### src/rtl/key_debounce.sv
// rtl/key_debounce.sv - synchroniser, per-key debouncer and edge detector for push-button pins
//
// Purpose: conditions raw, asynchronous, bouncing key pins into clean
// per-key levels, one-cycle press/release pulses and a pin-polarity
// debounced bus for the processor key PIO.
//
// Ports:
//   clk_clk            in   1            system clock
//   reset_reset        in   1            synchronous, active-high reset
//   key_raw            in   NUM_KEYS     raw key pins (asynchronous)
//   key_stable         out  NUM_KEYS     debounced level, 1 = pressed
//   key_press_pulse    out  NUM_KEYS     one-cycle pulse when key_stable rises
//   key_release_pulse  out  NUM_KEYS     one-cycle pulse when key_stable falls
//   key_export         out  NUM_KEYS     debounced level in pin polarity
//   press_count        out  8*NUM_KEYS   per-key press counters, key i at [8i+7:8i]
//
// Optional feature macro: KEY_DEBOUNCE_PRESS_CNT_EN
//   defined   - an 8-bit wrapping press counter per key drives press_count
//   undefined - press_count is constant 0 and no counter flops exist

module key_debounce #(
    parameter int NUM_KEYS        = 4,
    parameter int DEBOUNCE_CYCLES = 1000000,
    parameter int CNT_W           = 20,
    parameter int KEY_ACTIVE_LOW  = 1
) (
    input  logic                    clk_clk,
    input  logic                    reset_reset,
    input  logic [NUM_KEYS-1:0]     key_raw,
    output logic [NUM_KEYS-1:0]     key_stable,
    output logic [NUM_KEYS-1:0]     key_press_pulse,
    output logic [NUM_KEYS-1:0]     key_release_pulse,
    output logic [NUM_KEYS-1:0]     key_export,
    output logic [8*NUM_KEYS-1:0]   press_count
);

    // Pin level of a key that is not pressed.
    localparam logic PIN_UNPRESSED = (KEY_ACTIVE_LOW != 0) ? 1'b1 : 1'b0;
    localparam logic [CNT_W-1:0] CNT_MAX = CNT_W'(DEBOUNCE_CYCLES);
    localparam logic [CNT_W-1:0] CNT_ONE = CNT_W'(1);

    typedef enum logic {
        S_IDLE  = 1'b0,
        S_COUNT = 1'b1
    } state_t;

    for (genvar i = 0; i < NUM_KEYS; i++) begin : g_key
        logic             sync1_q;
        logic             sync2_q;
        logic             key_sync;
        state_t           state_q;
        state_t           state_d;
        logic [CNT_W-1:0] cnt_q;
        logic [CNT_W-1:0] cnt_d;
        logic             stable_q;
        logic             stable_d;
        logic             press_q;
        logic             press_d;
        logic             release_q;
        logic             release_d;
        logic             export_q;
        logic             export_d;

        // Normalise the synchronised pin so that 1 always means pressed.
        assign key_sync = (KEY_ACTIVE_LOW != 0) ? ~sync2_q : sync2_q;

        always_comb begin
            state_d   = state_q;
            cnt_d     = cnt_q;
            stable_d  = stable_q;
            press_d   = 1'b0;
            release_d = 1'b0;
            case (state_q)
                S_IDLE: begin
                    cnt_d = '0;
                    if (key_sync != stable_q) begin
                        state_d = S_COUNT;
                        cnt_d   = CNT_ONE;
                    end
                end
                S_COUNT: begin
                    if (key_sync == stable_q) begin
                        // Input went back before qualifying: treat as a glitch.
                        state_d = S_IDLE;
                        cnt_d   = '0;
                    end else if (cnt_q == CNT_MAX) begin
                        stable_d  = key_sync;
                        press_d   = key_sync;
                        release_d = ~key_sync;
                        state_d   = S_IDLE;
                        cnt_d     = '0;
                    end else begin
                        cnt_d = cnt_q + CNT_ONE;
                    end
                end
                default: begin
                    state_d = S_IDLE;
                    cnt_d   = '0;
                end
            endcase
            // Derived from the next level so the export bus changes together
            // with key_stable rather than a cycle later.
            export_d = (KEY_ACTIVE_LOW != 0) ? ~stable_d : stable_d;
        end

        always_ff @(posedge clk_clk) begin
            if (reset_reset) begin
                sync1_q   <= PIN_UNPRESSED;
                sync2_q   <= PIN_UNPRESSED;
                state_q   <= S_IDLE;
                cnt_q     <= '0;
                stable_q  <= 1'b0;
                press_q   <= 1'b0;
                release_q <= 1'b0;
                export_q  <= PIN_UNPRESSED;
            end else begin
                sync1_q   <= key_raw[i];
                sync2_q   <= sync1_q;
                state_q   <= state_d;
                cnt_q     <= cnt_d;
                stable_q  <= stable_d;
                press_q   <= press_d;
                release_q <= release_d;
                export_q  <= export_d;
            end
        end

        assign key_stable[i]        = stable_q;
        assign key_press_pulse[i]   = press_q;
        assign key_release_pulse[i] = release_q;
        assign key_export[i]        = export_q;

`ifdef KEY_DEBOUNCE_PRESS_CNT_EN
        logic [7:0] pcnt_q;

        always_ff @(posedge clk_clk) begin
            if (reset_reset) begin
                pcnt_q <= 8'h00;
            end else if (press_q) begin
                pcnt_q <= pcnt_q + 8'h01;
            end
        end

        assign press_count[8*i +: 8] = pcnt_q;
`else
        assign press_count[8*i +: 8] = 8'h00;
`endif
    end : g_key

endmodule : key_debounce

### config.mk
export PLATFORM = asap7
export DESIGN_NAME = key_debounce
export DESIGN_NICKNAME = d
export VERILOG_FILES = /design/src/rtl/key_debounce.sv
export SDC_FILE = /design/constraint.sdc
export NUM_CORES = 1
export LEC_CHECK = 0
export BUFFER_PORTS_ARGS = -buffer_cell BUFx2_ASAP7_75t_R
export CAP_MARGIN = 30
export CORE_ASPECT_RATIO = 0.5
export CORE_MARGIN = 3
export CORE_UTILIZATION = 55
export CORNER = BC
export DETAILED_ROUTE_END_ITERATION = 8
export PLACE_DENSITY = 0.77
export SYNTH_ARGS = -nofsm -noshare
export SYNTH_HDL_FRONTEND = slang
export SYNTH_SLANG_ARGS = --single-unit
### constraint.sdc
# times in ps, capacitances in fF
create_clock -name clk_clk -period 520 [get_ports clk_clk]
set_input_delay 26 -clock clk_clk [delete_from_list [all_inputs] [get_ports clk_clk]]
set_output_delay 26 -clock clk_clk [all_outputs]
set_load 5 [all_outputs]
=== Word level (Yosys, flattened, before mapping) ===
Cells that the tools add are included.

* Bits in registers: 108
* Input bits: 6
* Output and inout bits: 48

* $add $sub $neg: 4
* Equal/unequal tests: 12
* Muxes and demuxes: 44
* Bitwise operators: 16
* Reductions and logical operators: 4

{| class="wikitable"
|+ Operator list
! cell !! number
|-
| $mux 20 || 8
|-
| $pmux 20 s2 || 4
|-
| $add 20x1->20 const B || 4
|-
| $eq 20x20->1 const B || 4
|-
| $mux 1 || 28
|-
| $not 1->1 || 16
|-
| $reduce_or 4->1 || 4
|-
| $pmux 1 s2 || 4
|-
| $eq 1x1->1 || 4
|-
| $ne 1x1->1 || 4
|}

=== Logic depth before layout (Yosys ltp) ===
Gate-level depths: netlist of the first run.

* Depth after elaboration: 5
* Depth in mapped cells: 7
* Gate-level depth less buffers: 5

=== Least setup slack after synthesis of the first run ===
OpenSTA, ideal clock, no wires.

* Kind: register to register
* Start: register g_key[2].cnt_q[0]
* End: register g_key[2].cnt_q[16]
* Library setup time: 14.9 ps
* Data arrival time: 210.7 ps
* Required time: 505.1 ps
* Setup slack: 294.4 ps
* Cell stages (with the launch flop): 6
* Buffers on the path: 0
* Clock period less this slack: 225.6 ps
* Path through: DFFHQNx1 > OR5x2 > OR4x1 > OR4x1 > XOR2x2 > AND2x4

* Word-level cells in the longest chain between the ends: 4
* Elaborated cells between the ends (all ways): 5
* Those cells by class: add/sub: 1; eq/ne: 1; mux: 3

{| class="wikitable"
|+ Ends and longest elaborated chain
! item !! RTL line !! text
|-
| start: declaration || 53 || <nowiki>logic [CNT_W-1:0] cnt_q;</nowiki>
|-
| start signal: assignment || 120 || <nowiki>cnt_q <= cnt_d;</nowiki>
|-
| $add 20x1->20 / $eq 20x20->1 (equally long branches) || 93, 86 ||
|-
| $mux 20 * || 86 || <nowiki>end else if (cnt_q == CNT_MAX) begin</nowiki>
|-
| $mux 20 * || 82 || <nowiki>if (key_sync == stable_q) begin</nowiki>
|-
| $pmux 20 s2 * || 73 || <nowiki>case (state_q)</nowiki>
|}

Every way passes the cells marked *; elsewhere a longest branch is shown, timed or not.
A chain may end at the register's enable or synchronous reset.

=== Final worst setup path of the first run ===
* Start: register g_key[3].cnt_q[0]
* End: register g_key[3].cnt_q[14]

* Word-level cells in the longest chain between the ends: 4
* Elaborated cells between the ends (all ways): 5
* Those cells by class: add/sub: 1; eq/ne: 1; mux: 3

{| class="wikitable"
|+ Ends and longest elaborated chain
! item !! RTL line
|-
| start: declaration || 53
|-
| start signal: assignment || 120
|-
| $add 20x1->20 / $eq 20x20->1 (equally long branches) || 93, 86
|-
| $mux 20 * || 86
|-
| $mux 20 * || 82
|-
| $pmux 20 s2 * || 73
|}

Marked as above.

==> metrics.csv, run 1 <==
stage,metric,value,unit
outcome,status,"finished, final reports clean",
placement,Place WS,269,ps
timing,worst clock skew,3.93,ps
timing,summed negative setup slack over all endpoints,0,ps
route,number of design-rule violations left by the first detailed-router iteration,57,
timing,Max-Slew Margin vs Limit,67.6,%
timing,Tcrit/Tclk final,48.0,%
logic_synthesis,synthesized cell area,69.4,sq um
timing,number of failing hold endpoints at the final stage,0,
setup_path,R2R depth,5,
global_route,number of global-route vias before repair,3846,
final_layout,count of fill cells added during filler insertion,621,
power_and_ir_drop,Leak Pwr,43.0,nW
setup_path,type of origin of the critical path,register,
route,vias after detailed routing,4106,
global_route,global-route wire length before repair,1750,um
logic_synthesis,number of warnings reported in the yosys synthesis log,1,
timing,setup repair after global routing missed its margin,false,
route,via density per instance,6.82,
final_layout,layout cell share with drive strength beyond 1,23.1,%
logic_synthesis,Seq cells post-synth,108,
timing,worst setup slack after layout,270,ps
route,DRT Pass-1 Iters,4,
global_route,maximum number of pins on one net before global-route repair,20,
power_and_ir_drop,Max rail drop VDD,2.76,mV
timing,number of endpoints failing setup at the final stage,0,
clock_tree,clock latency on the worst-skew pair,50,ps
power_and_ir_drop,total design power,0.505,mW
global_route,total global routing overflow,0,
floorplanning,row count,28,
floorplanning,initial cell density of the core,58.0,%
setup_path,type of the setup path with the least slack,register to register,
timing,Worst Max-Slew Pin Slew,104,ps
logic_synthesis,compound-cell area share of the yosys netlist,4.90,%
timing,FMAX,4010,MHz
power_and_ir_drop,Cell Pwr Density,7010,nW/um^2
clock_tree,total setup buffers inserted after CTS,0,
route,average detailed-routed wire length per instance,1.76,um
route,total DRC errors in the routed layout,0,
timing,number of pins with negative max-slew slack in the final report,0,
final_layout,growth of design area from synthesis to finish,3.76,%
setup_path,Register-to-Register Setup Slack,270,ps
placement,post-detail-place hpwl,788,um
timing,minimum clock period,250,ps
setup_path,worst-path maximum fanout,12,
clock_tree,CTS H-Tree Depth,3,
setup_path,data required time at the worst endpoint,562,ps
logic_synthesis,count of different cell masters after synthesis,32,
logic_synthesis,sequential element share of the synthesized area,45.4,%
clock_tree,total clock buffers created by CTS,9,
setup_path,data arrival time of the worst path,291,ps
logic_synthesis,adder and majority gate portion of the synthesized area,0,%
route,final routed wirelength across all metal layers,1060,um
clock_tree,number of buffers added to fix hold violations after cts,8,
logic_synthesis,Mapped Cells,526,
final_layout,final layout net count,547,
floorplanning,Std-Cell Core Area,120,sq um
hold_path,count of cells along the worst hold path,3,
floorplanning,I/O pin count,54,
clock_tree,clock tree from TritonCTS,done,
placement,Port Buffers,21,
clock_tree,clock tree buffer depth,2,
clock_tree,"Reg clk slew, reported paths",22,ps
hold_path,Min-Delay Path Class,primary input to register,
floorplanning,vertical die dimension,13.9,um
setup_path,CP Capture Type,register,
clock_tree,Clock Sinks,108,
run,max-cap viol count,0,
global_route,gr usage total,4.23,%
placement,final weighted congestion in routability-driven placement,0.526,
logic_synthesis,mean instance size in the synthesized netlist,0.132,sq um
logic_synthesis,fraction of the mapped netlist area in simple logic gates,35.9,%
logic_synthesis,combinational family with the most area after synthesis,simple AND/OR/NAND/NOR gates,
route,residual antenna-violating net count after detailed routing,0,
final_layout,count of inserted antenna diode cells,0,
timing,hold slack,7.46,ps
clock_tree,CTS Root Cell,BUFx4_ASAP7_75t_R,
clock_tree,Post-CTS Resized,0,
floorplanning,Die Span X,21.9,um
floorplanning,die outline area,305,sq um
logic_synthesis,xor and xnor area share after synthesis,4.85,%
## power breakdown
part	leakage, nW	switching [mW]	internal (mW)
combinational	24.3	0.0140	0.00448
clock	1.32	0.101	0.0715
sequential	17.4	0.00191	0.312
total	43.0	0.117	0.388
## sequential cells by signal, indices dropped and copies added (netlist names)
register and flops:
g_key.sync1_q 4, g_key.stable_q 4, g_key.release_q 4, g_key.state_q 4, g_key.export_q 4, g_key.cnt_q 80, g_key.sync2_q 4, g_key.press_q 4
## synthesized netlist by cell type
library cell / number / area (sq um)
BUFx2_ASAP7_75t_R: 52 / 3.79
AND2x4_ASAP7_75t_R: 2 / 0.292
OR5x2_ASAP7_75t_R: 1 / 0.131
AND2x2_ASAP7_75t_R: 18 / 1.57
AND3x2_ASAP7_75t_R: 2 / 0.204
OAI21x1_ASAP7_75t_R: 16 / 1.87
NAND3x1_ASAP7_75t_R: 1 / 0.160
TIELOx1_ASAP7_75t_R: 1 / 0.0437
NAND2x1_ASAP7_75t_R: 53 / 4.64
NOR3x1_ASAP7_75t_R: 2 / 0.321
BUFx3_ASAP7_75t_R: 4 / 0.350
XNOR2x2_ASAP7_75t_R: 6 / 0.962
NOR3x2_ASAP7_75t_R: 1 / 0.292
OA211x2_ASAP7_75t_R: 2 / 0.233
OR2x2_ASAP7_75t_R: 24 / 2.10
OR4x1_ASAP7_75t_R: 23 / 2.35
OR4x2_ASAP7_75t_R: 1 / 0.117
OR2x4_ASAP7_75t_R: 1 / 0.117
AO21x1_ASAP7_75t_R: 5 / 0.437
OR3x4_ASAP7_75t_R: 2 / 0.262
BUFx6f_ASAP7_75t_R: 1 / 0.146
AOI21x1_ASAP7_75t_R: 3 / 0.350
NOR2x1_ASAP7_75t_R: 15 / 1.31
OA21x2_ASAP7_75t_R: 5 / 0.510
AND4x1_ASAP7_75t_R: 17 / 1.74
XOR2x2_ASAP7_75t_R: 15 / 2.41
OR3x1_ASAP7_75t_R: 29 / 2.54
AND3x1_ASAP7_75t_R: 60 / 5.25
DFFHQNx1_ASAP7_75t_R: 108 / 31.5
AND5x1_ASAP7_75t_R: 9 / 1.05
OR5x1_ASAP7_75t_R: 4 / 0.467
INVx1_ASAP7_75t_R: 43 / 1.88
## cell usage in the layout, fill, tap and decap left out, drive strengths merged
cell,count
AND2,20
AND3,62
AND4,17
AND5,9
AO21,5
AOI21,3
BUF,44
DFFHQN,108
INV,45
NAND2,53
NAND3,1
NOR2,15
NOR3,3
OA21,5
OA211,2
OAI21,16
OR2,25
OR3,31
OR4,24
OR5,5
TIELO,32
XNOR2,6
XOR2,15
## final timing paths
check                                  startpoint                  to
worst max register to register  g_key[3].cnt_q[0]  g_key[3].cnt_q[14]
worst max-delay path            g_key[3].cnt_q[0]  g_key[3].cnt_q[14]
worst min-delay path                  reset_reset   g_key[1].stable_q
worst min register to register   g_key[1].sync1_q    g_key[1].sync2_q
## cells by family after synthesis
family / count (synthesis)
AOI/OAI and AO/OA: 31
xor gates and xnor gates: 21
buffers and inverters: 100
DFF: 108
other: 1
and+or+nand+nor: 265
## metal layers
layer | global-route usage (%) | wire length, um | vias to the layer above
M1 | - | - | 1731
M2 | 9.03 | 432 | 2185
M3 | 8.47 | 522 | 144
M4 | 1.86 | 72 | 46
M5 | 1.11 | 32 | 0
M6 | 0 | 0 | 0
M7 | 0 | 0 | -
## metrics by stage
step | area, sq um | std cells | utilization, %
after floorplan | 70.7 | 557 | -
after global placement | 69.6 | 577 | 58.2
after detailed placement | 69.6 | 577 | 58.2
after CTS | 71.9 | 601 | 60.1
after global routing | 72.0 | 602 | 60.2
final | 72.0 | 602 | 60.2
## critical path, stage by stage, from the launching register on
cell	delay [ps]
DFFHQNx1_ASAP7_75t_R	53
OR4x2_ASAP7_75t_R	43
OR5x1_ASAP7_75t_R	60
OR5x1_ASAP7_75t_R	47
XNOR2x2_ASAP7_75t_R	25
AND2x4_ASAP7_75t_R	13
## layout make-up
cell class	count	area, sq um	share of cell area (%)
clock buffers	14	1.53	2.13
flip-flops and latches	108	31.5	43.8
tie cells	32	1.40	1.94
inverters	43	1.88	2.61
clock inverters	2	0.190	0.263
well taps	56	1.63	2.27
repair buffers	30	2.19	3.04
multi-input cells	317	31.7	44.0
Note: power is estimated with default switching activity, not from simulation.
==> run 2, diff against run 1 <==
--- a/config.mk
+++ b/config.mk
@@ -5,14 +5,15 @@
 export SDC_FILE = /design/constraint.sdc
 export NUM_CORES = 1
 export LEC_CHECK = 0
+export ABC_AREA = 1
 export BUFFER_PORTS_ARGS = -buffer_cell BUFx2_ASAP7_75t_R
 export CAP_MARGIN = 30
 export CORE_ASPECT_RATIO = 0.5
 export CORE_MARGIN = 3
-export CORE_UTILIZATION = 55
+export CORE_UTILIZATION = 54
 export CORNER = BC
 export DETAILED_ROUTE_END_ITERATION = 8
-export PLACE_DENSITY = 0.77
+export PLACE_DENSITY = 0.78
 export SYNTH_ARGS = -nofsm -noshare
 export SYNTH_HDL_FRONTEND = slang
 export SYNTH_SLANG_ARGS = --single-unit
==> constraint.sdc (replaced) <==
# times in ps, capacitances in fF
create_clock -name clk_clk -period 209 [get_ports clk_clk]
set_input_delay 10.45 -clock clk_clk [delete_from_list [all_inputs] [get_ports clk_clk]]
set_output_delay 10.45 -clock clk_clk [all_outputs]
set_load 5 [all_outputs]
==> metrics.csv, run 2 <==
stage,metric,value,unit,change
logic_synthesis,mean instance size in the synthesized netlist,0.121,sq um,was 0.132 sq um
timing,Max-Slew Margin vs Limit,78.6,%,was 67.6%
run,max-cap viol count,0,,unchanged
global_route,global-route wire length before repair,2090,um,was 1750 um
logic_synthesis,number of warnings reported in the yosys synthesis log,1,,unchanged
final_layout,post-layout instance count excluding filler cells,806,,was 602
timing,number of failing hold endpoints at the final stage,0,,unchanged
final_layout,count of inserted antenna diode cells,0,,unchanged
setup_path,CP Capture Type,register,,unchanged
power_and_ir_drop,Max rail drop VDD,5.01,mV,was 2.76 mV
final_layout,"top library cells by usage in the layout, fill and taps aside","INVx1_ASAP7_75t_R, DFFHQNx1_ASAP7_75t_R, NOR2x1_ASAP7_75t_R, NAND2x1_ASAP7_75t_R, AND3x1_ASAP7_75t_R",,"was DFFHQNx1_ASAP7_75t_R, AND3x1_ASAP7_75t_R, NAND2x1_ASAP7_75t_R, INVx1_ASAP7_75t_R"
logic_synthesis,share of synthesized flip-flops with an asynchronous set or reset,0,%,unchanged
power_and_ir_drop,total design power,1.38,mW,was 0.505 mW
global_route,total global routing overflow,0,,unchanged
timing,worst clock skew,4.83,ps,was 3.93 ps
hold_path,Min-Delay Path Class,primary input to register,,unchanged
floorplanning,row count,31,,was 28
final_layout,register with the highest flop count,g_key.cnt_q,,unchanged
setup_path,data arrival time of the worst path,236,ps,was 291 ps
floorplanning,Std-Cell Core Area,147,sq um,was 120 sq um
placement,Port Buffers,21,,unchanged
timing,minimum clock period,197,ps,was 250 ps
logic_synthesis,primary flip-flop cell chosen by synthesis mapping,DFFHQNx1_ASAP7_75t_R,,unchanged
floorplanning,vertical die dimension,14.8,um,was 13.9 um
logic_synthesis,biggest area consumer among synthesized cells,DFFHQNx1_ASAP7_75t_R,,unchanged
logic_synthesis,Mapped Cells,696,,was 526
global_route,gr usage total,4.38,%,was 4.23%
timing,setup repair after global routing missed its margin,false,,unchanged
logic_synthesis,ranking of synthesized cells by area,"DFFHQNx1_ASAP7_75t_R, NOR2x1_ASAP7_75t_R, NAND2x1_ASAP7_75t_R",,"was DFFHQNx1_ASAP7_75t_R, AND3x1_ASAP7_75t_R, NAND2x1_ASAP7_75t_R"
placement,post-placement cell count,774,,was 577
timing,Tcrit/Tclk final,94.2,%,was 48.0%
final_layout,"most common cell after layout, fill and taps aside",INVx1_ASAP7_75t_R,,was DFFHQNx1_ASAP7_75t_R
logic_synthesis,count of different cell masters after synthesis,28,,was 32
logic_synthesis,cell with the most instances after synthesis,INVx1_ASAP7_75t_R,,was DFFHQNx1_ASAP7_75t_R
final_layout,"Design Area, Final",90.6,sq um,was 72.0 sq um
final_layout,layout cell share with drive strength beyond 1,21.4,%,was 23.1%
clock_tree,CTS Root Cell,BUFx4_ASAP7_75t_R,,unchanged
logic_synthesis,Seq cells post-synth,108,,unchanged
power_and_ir_drop,Leak Pwr,53.9,nW,was 43.0 nW
route,final routed wirelength across all metal layers,1250,um,was 1060 um
outcome,status,"finished, final reports clean",,unchanged
logic_synthesis,top-area cell type share of the netlist area,37.4,%,was 45.4%
clock_tree,total clock buffers created by CTS,9,,unchanged
logic_synthesis,ranking of synthesized cells by instance count,"INVx1_ASAP7_75t_R, DFFHQNx1_ASAP7_75t_R, NOR2x1_ASAP7_75t_R, NAND2x1_ASAP7_75t_R, BUFx2_ASAP7_75t_R",,"was DFFHQNx1_ASAP7_75t_R, AND3x1_ASAP7_75t_R, NAND2x1_ASAP7_75t_R, BUFx2_ASAP7_75t_R, INVx1_ASAP7_75t_R"
setup_path,type of the setup path with the least slack,register to register,,unchanged
route,via density per instance,6.09,,was 6.82
route,DRT Pass-1 Iters,2,,was 4
setup_path,data required time at the worst endpoint,248,ps,was 562 ps
timing,number of endpoints failing setup at the final stage,0,,unchanged
clock_tree,"Reg clk slew, reported paths",27,ps,was 22 ps
timing,FMAX,5080,MHz,was 4010 MHz
timing,summed negative setup slack over all endpoints,0,ps,unchanged
clock_tree,CTS H-Tree Depth,3,,unchanged
timing,number of pins with negative max-slew slack in the final report,0,,unchanged
logic_synthesis,synthesized cell area,84.3,sq um,was 69.4 sq um
placement,post-detail-place hpwl,1010,um,was 788 um
final_layout,final layout net count,745,,was 547
setup_path,type of origin of the critical path,register,,unchanged
floorplanning,I/O pin count,54,,unchanged
floorplanning,Die Span X,23.7,um,was 21.9 um
setup_path,worst-path maximum fanout,6,,was 12
placement,cell area reported after detailed placement,86.6,sq um,was 69.6 sq um
route,average detailed-routed wire length per instance,1.55,um,was 1.76 um
clock_tree,total setup buffers inserted after CTS,0,,unchanged
route,vias after detailed routing,4910,,was 4106
timing,Worst Max-Slew Pin Slew,68.4,ps,was 104 ps
route,number of design-rule violations left by the first detailed-router iteration,99,,was 57
floorplanning,die outline area,351,sq um,was 305 sq um
clock_tree,clock tree buffer depth,2,,unchanged
route,residual antenna-violating net count after detailed routing,0,,unchanged
clock_tree,Clock Sinks,108,,unchanged
placement,final weighted congestion in routability-driven placement,0.530,,was 0.526
global_route,number of global-route vias before repair,4677,,was 3846
final_layout,growth of design area from synthesis to finish,7.54,%,was 3.76%
power_and_ir_drop,Cell Pwr Density,15200,nW/um^2,was 7010 nW/um^2
floorplanning,initial cell density of the core,57.2,%,was 58.0%
route,total DRC errors in the routed layout,0,,unchanged
logic_synthesis,sequential element share of the synthesized area,37.4,%,was 45.4%
global_route,maximum number of pins on one net before global-route repair,20,,unchanged
clock_tree,clock latency on the worst-skew pair,52,ps,was 50 ps
clock_tree,clock tree from TritonCTS,done,,unchanged
final_layout,max reg flops,80,,unchanged
[run 2: cell types whose count changed in the layout (fill, tap and decap cells not counted), moves of 18 or more]
cell / change
NOR2x1_ASAP7_75t_R: +81
INVx1_ASAP7_75t_R: +67
NAND2x1_ASAP7_75t_R: +34
OR3x1_ASAP7_75t_R: -28
AOI21x1_ASAP7_75t_R: +24
AND2x2_ASAP7_75t_R: +23
NAND3x1_ASAP7_75t_R: +21
OR4x1_ASAP7_75t_R: -19
AND3x1_ASAP7_75t_R: -18
NOR3x1_ASAP7_75t_R: +18
[run 2: stage by stage]
stage / util [%] / setup slack, ps / hold slack (ps)
after global routing: 61.5 / 4.86 / 3.15
after detailed placement: 58.8 / 8.32 / 26.9
final: 61.5 / 12.1 / 5.57
after global placement: 58.8 / 10.6 / 26.7
after CTS: 61.4 / 3.11 / 4.52
after floorplan: - / 12.1 / 15.0
[run 2: path summary, 6_finish.rpt]
kind	start	end	slack [ps]	cells after the start
worst min-delay path	key_raw[1]	g_key[1].sync1_q	6	5
worst min register to register	g_key[2].sync1_q	g_key[2].sync2_q	27	1
worst max register to register	g_key[2].cnt_q[4]	g_key[2].cnt_q[18]	12	7
worst max-delay path	g_key[2].cnt_q[4]	g_key[2].cnt_q[18]	12	7
[run 2: cell families (layout without fill, tap and decap cells)]
group / Yosys count / in the layout / synth area share [%]
flops: 108 / 108 / 37.4
compound gates: 61 / 61 / 8.29
simple gates: 343 / 343 / 40.7
buf+inv: 169 / 186 / 10.9
other cells: 1 / 32 / 0.0519
xor+xnor: 14 / 14 / 2.66
[run 2: final cells by class]
cell class | count | area, sq um
tie | 32 | 1.40
multi-input combinational | 418 | 43.6
clock inverter | 4 | 0.919
fill | 741 | 56.7
tap | 62 | 1.81
clock buffer | 12 | 1.82
inverter | 116 | 5.18
sequential | 108 | 31.5
timing repair buffer | 54 | 4.36
[run 2: power breakdown]
| group | leakage (nW) | internal (mW) | switching [mW] |
|---|---|---|---|
| clock network | 2.02 | 0.253 | 0.291 |
| registers | 17.4 | 0.776 | 0.00417 |
| logic | 34.5 | 0.0151 | 0.0393 |
[run 2: worst max-delay path, stage by stage, from the launching register on]
cell and delay (ps):
DFFHQNx1_ASAP7_75t_R 52, NAND2x1_ASAP7_75t_R 17, NOR2x1_ASAP7_75t_R 16, NAND2x1_ASAP7_75t_R 14, NOR2x1_ASAP7_75t_R 13, AOI21x1_ASAP7_75t_R 22
INVx1_ASAP7_75t_R 32, AOI21x1_ASAP7_75t_R 16
[run 2: repair_timing]
action | in CTS | in global routing
setup endpoints to repair | 0 | 4
hold endpoints to repair | 15 | 0
gates resized for setup | 0 | 1
hold buffers | 16 | 0
[run 2: per-layer routing]
layer | GRT usage (%) | routed length (um) | vias up
M1 | - | - | 2158
M2 | 9.73 | 521 | 2570
M3 | 8.76 | 612 | 138
M4 | 1.63 | 80 | 44
M5 | 1.04 | 32 | 0
M6 | 0 | 0 | 0
M7 | 0 | 0 | -
==> run 3, diff against run 2 <==
--- a/config.mk
+++ b/config.mk
@@ -10,10 +10,10 @@
 export CAP_MARGIN = 30
 export CORE_ASPECT_RATIO = 0.5
 export CORE_MARGIN = 3
-export CORE_UTILIZATION = 54
+export CORE_UTILIZATION = 55
 export CORNER = BC
 export DETAILED_ROUTE_END_ITERATION = 8
-export PLACE_DENSITY = 0.78
+export PLACE_DENSITY = 0.76
 export SYNTH_ARGS = -nofsm -noshare
 export SYNTH_HDL_FRONTEND = slang
 export SYNTH_SLANG_ARGS = --single-unit
==> constraint.sdc (replaced) <==
# times in ps, capacitances in fF
create_clock -name clk_clk -period 253 [get_ports clk_clk]
set_input_delay 12.65 -clock clk_clk [delete_from_list [all_inputs] [get_ports clk_clk]]
set_output_delay 12.65 -clock clk_clk [all_outputs]
set_load 5 [all_outputs]
==> metrics.csv, run 3 (synthesis gave the netlist of run 2 again) <==
stage,metric,value,unit,change
outcome,status,"finished, final reports clean",,unchanged
power_and_ir_drop,Max rail drop VDD,4.33,mV,was 5.01 mV
global_route,gr usage total,4.40,%,was 4.38%
setup_path,data required time at the worst endpoint,295,ps,was 248 ps
placement,final weighted congestion in routability-driven placement,0.531,,was 0.530
floorplanning,die outline area,347,sq um,was 351 sq um
global_route,maximum number of pins on one net before global-route repair,19,,was 20
setup_path,type of origin of the critical path,register,,unchanged
final_layout,register with the highest flop count,g_key.cnt_q,,unchanged
setup_path,type of the setup path with the least slack,register to register,,unchanged
placement,post-detail-place hpwl,969,um,was 1010 um
clock_tree,total setup buffers inserted after CTS,0,,unchanged
final_layout,"top library cells by usage in the layout, fill and taps aside","INVx1_ASAP7_75t_R, DFFHQNx1_ASAP7_75t_R, NOR2x1_ASAP7_75t_R, NAND2x1_ASAP7_75t_R, AND3x1_ASAP7_75t_R",,unchanged
setup_path,critical register-to-register path endpoint,g_key[0].cnt_q[9],,was g_key[2].cnt_q[18]
setup_path,Worst R2R Start,g_key[0].cnt_q[8],,was g_key[2].cnt_q[4]
timing,Worst Max-Slew Pin Slew,82.0,ps,was 68.4 ps
placement,Place WS,35.9,ps,was 8.32 ps
timing,number of endpoints failing setup at the final stage,0,,unchanged
timing,minimum clock period,216,ps,was 197 ps
placement,Port Buffers,21,,unchanged
route,wire length on M4,75,um,was 80 um
hold_path,Worst Hold Endpoint,g_key[1].sync1_q,,unchanged
clock_tree,clock tree buffer depth,2,,unchanged
final_layout,growth of design area from synthesis to finish,5.54,%,was 7.54%
floorplanning,initial cell density of the core,57.7,%,was 57.2%
route,final routed wirelength across all metal layers,1210,um,was 1250 um
route,M3 WL,605,um,was 612 um
final_layout,final layout net count,732,,was 745
clock_tree,Clock Sinks,108,,unchanged
final_layout,area taken by flip-flops and latches,31.5,sq um,unchanged
final_layout,layout cell share with drive strength beyond 1,19.8,%,was 21.4%
global_route,global-route wire length before repair,2030,um,was 2090 um
setup_path,Register-to-Register Setup Slack,37,ps,was 12 ps
floorplanning,Std-Cell Core Area,146,sq um,was 147 sq um
hold_path,count of cells along the worst hold path,5,,unchanged
final_layout,max reg flops,80,,unchanged
timing,number of pins with negative max-slew slack in the final report,0,,unchanged
timing,setup repair after global routing missed its margin,false,,unchanged
setup_path,data arrival time of the worst path,258,ps,was 236 ps
timing,worst clock skew,4.84,ps,was 4.83 ps
route,wire length the detailed router placed on M2,492,um,was 521 um
hold_path,Hold Crit Start,key_raw[1],,unchanged
timing,summed negative setup slack over all endpoints,0,ps,unchanged
floorplanning,Die Span X,23.5,um,was 23.7 um
floorplanning,row count,31,,unchanged
clock_tree,"Reg clk slew, reported paths",24,ps,was 27 ps
setup_path,CP Capture Type,register,,unchanged
route,via density per instance,6.02,,was 6.09
route,DRT Pass-1 Iters,4,,was 2
timing,FMAX,4630,MHz,was 5080 MHz
timing,hold slack,9.48,ps,was 5.57 ps
route,number of design-rule violations left by the first detailed-router iteration,58,,was 99
final_layout,area of the multi-input gates,43.5,sq um,was 43.6 sq um
final_layout,"most common cell after layout, fill and taps aside",INVx1_ASAP7_75t_R,,unchanged
clock_tree,total clock buffers created by CTS,9,,unchanged
route,average detailed-routed wire length per instance,1.53,um,was 1.55 um
final_layout,count of inserted antenna diode cells,0,,unchanged
setup_path,worst-path maximum fanout,10,,was 6
timing,Tcrit/Tclk final,85.4,%,was 94.2%
global_route,number of global-route vias before repair,4633,,was 4677
clock_tree,CTS H-Tree Depth,3,,unchanged
run,max-cap viol count,0,,unchanged
floorplanning,I/O pin count,54,,unchanged
power_and_ir_drop,Leak Pwr,51.8,nW,was 53.9 nW
route,vias after detailed routing,4775,,was 4910
route,residual antenna-violating net count after detailed routing,0,,unchanged
power_and_ir_drop,Cell Pwr Density,12200,nW/um^2,was 15200 nW/um^2
floorplanning,vertical die dimension,14.8,um,about the same
setup_path,R2R depth,8,,was 7
final_layout,count of fill cells added during filler insertion,765,,was 741
global_route,total global routing overflow,0,,unchanged
route,total DRC errors in the routed layout,0,,unchanged
hold_path,Min-Delay Path Class,primary input to register,,unchanged
timing,Max-Slew Margin vs Limit,74.4,%,was 78.6%
clock_tree,clock tree from TritonCTS,done,,unchanged
clock_tree,CTS Root Cell,BUFx4_ASAP7_75t_R,,unchanged
timing,number of failing hold endpoints at the final stage,0,,unchanged
timing,worst setup slack after layout,36.8,ps,was 12.1 ps
clock_tree,clock latency on the worst-skew pair,51,ps,was 52 ps
[run 3: power breakdown]
group / switching (mW) / internal (mW)
registers: 0.00365 / 0.641
logic: 0.0317 / 0.0112
clock network: 0.229 / 0.168
[run 3: area by class of cell]
cell class / instances / area share [%]
clock buffers: 12 / 1.74
clock inverters: 4 / 0.967
inverters: 116 / 5.82
multi-input cells: 418 / 48.9
flip-flops and latches: 108 / 35.4
well taps: 62 / 2.03
tie cells: 32 / 1.57
repair buffers: 41 / 3.53
[run 3: worst max-delay path by stage]
stage                     slack, ps         startpoint  depth (start not counted)                  to
after detailed placement         36  g_key[0].cnt_q[8]                          8   g_key[0].cnt_q[9]
after CTS                        37  g_key[0].cnt_q[8]                          8   g_key[0].cnt_q[9]
final                            37  g_key[0].cnt_q[8]                          8   g_key[0].cnt_q[9]
after global routing             24  g_key[0].cnt_q[8]                          8   g_key[0].cnt_q[9]
after global placement           38  g_key[0].cnt_q[8]                          8   g_key[0].cnt_q[9]
after floorplan                  56   g_key[1].sync2_q                          6  g_key[1].cnt_q[12]
[run 3: stage by stage]
stage | cells | area [sq um] | total power, mW | utilization (%)
6_report | 793 | 88.9 | 1.08 | 60.9
5_1_grt | 793 | 88.9 | 1.11 | 60.9
4_1_cts | 793 | 88.9 | 1.09 | 60.9
3_5_place_dp | 763 | 85.5 | 0.708 | 58.6
3_3_place_gp | 763 | 85.5 | 0.708 | 58.6
2_1_floorplan | 727 | 85.6 | 0.716 | -
[run 3: repair_timing]
item                                   4_1_cts  5_1_grt
hold buffers                                14        0
resized for setup                            0        0
endpoints found under the hold margin        8        0
[run 3: critical path, cell delays in order, from the launching register on]
cell	delay [ps]
DFFHQNx1_ASAP7_75t_R	45
INVx1_ASAP7_75t_R	25
NOR2x1_ASAP7_75t_R	13
NAND2x1_ASAP7_75t_R	15
NOR2x1_ASAP7_75t_R	11
NAND2x1_ASAP7_75t_R	14
OAI21x1_ASAP7_75t_R	32
INVx2_ASAP7_75t_R	27
AND3x1_ASAP7_75t_R	22
[run 3: layer usage]
metal,track usage [%],part of all wire [%],vias to the layer above
M7,0,0,-
M2,8.90,41,2492
M3,9.17,50,108
M6,0,0,0
M4,2.10,6.2,43
M5,1.07,3.2,0
M1,-,-,2132
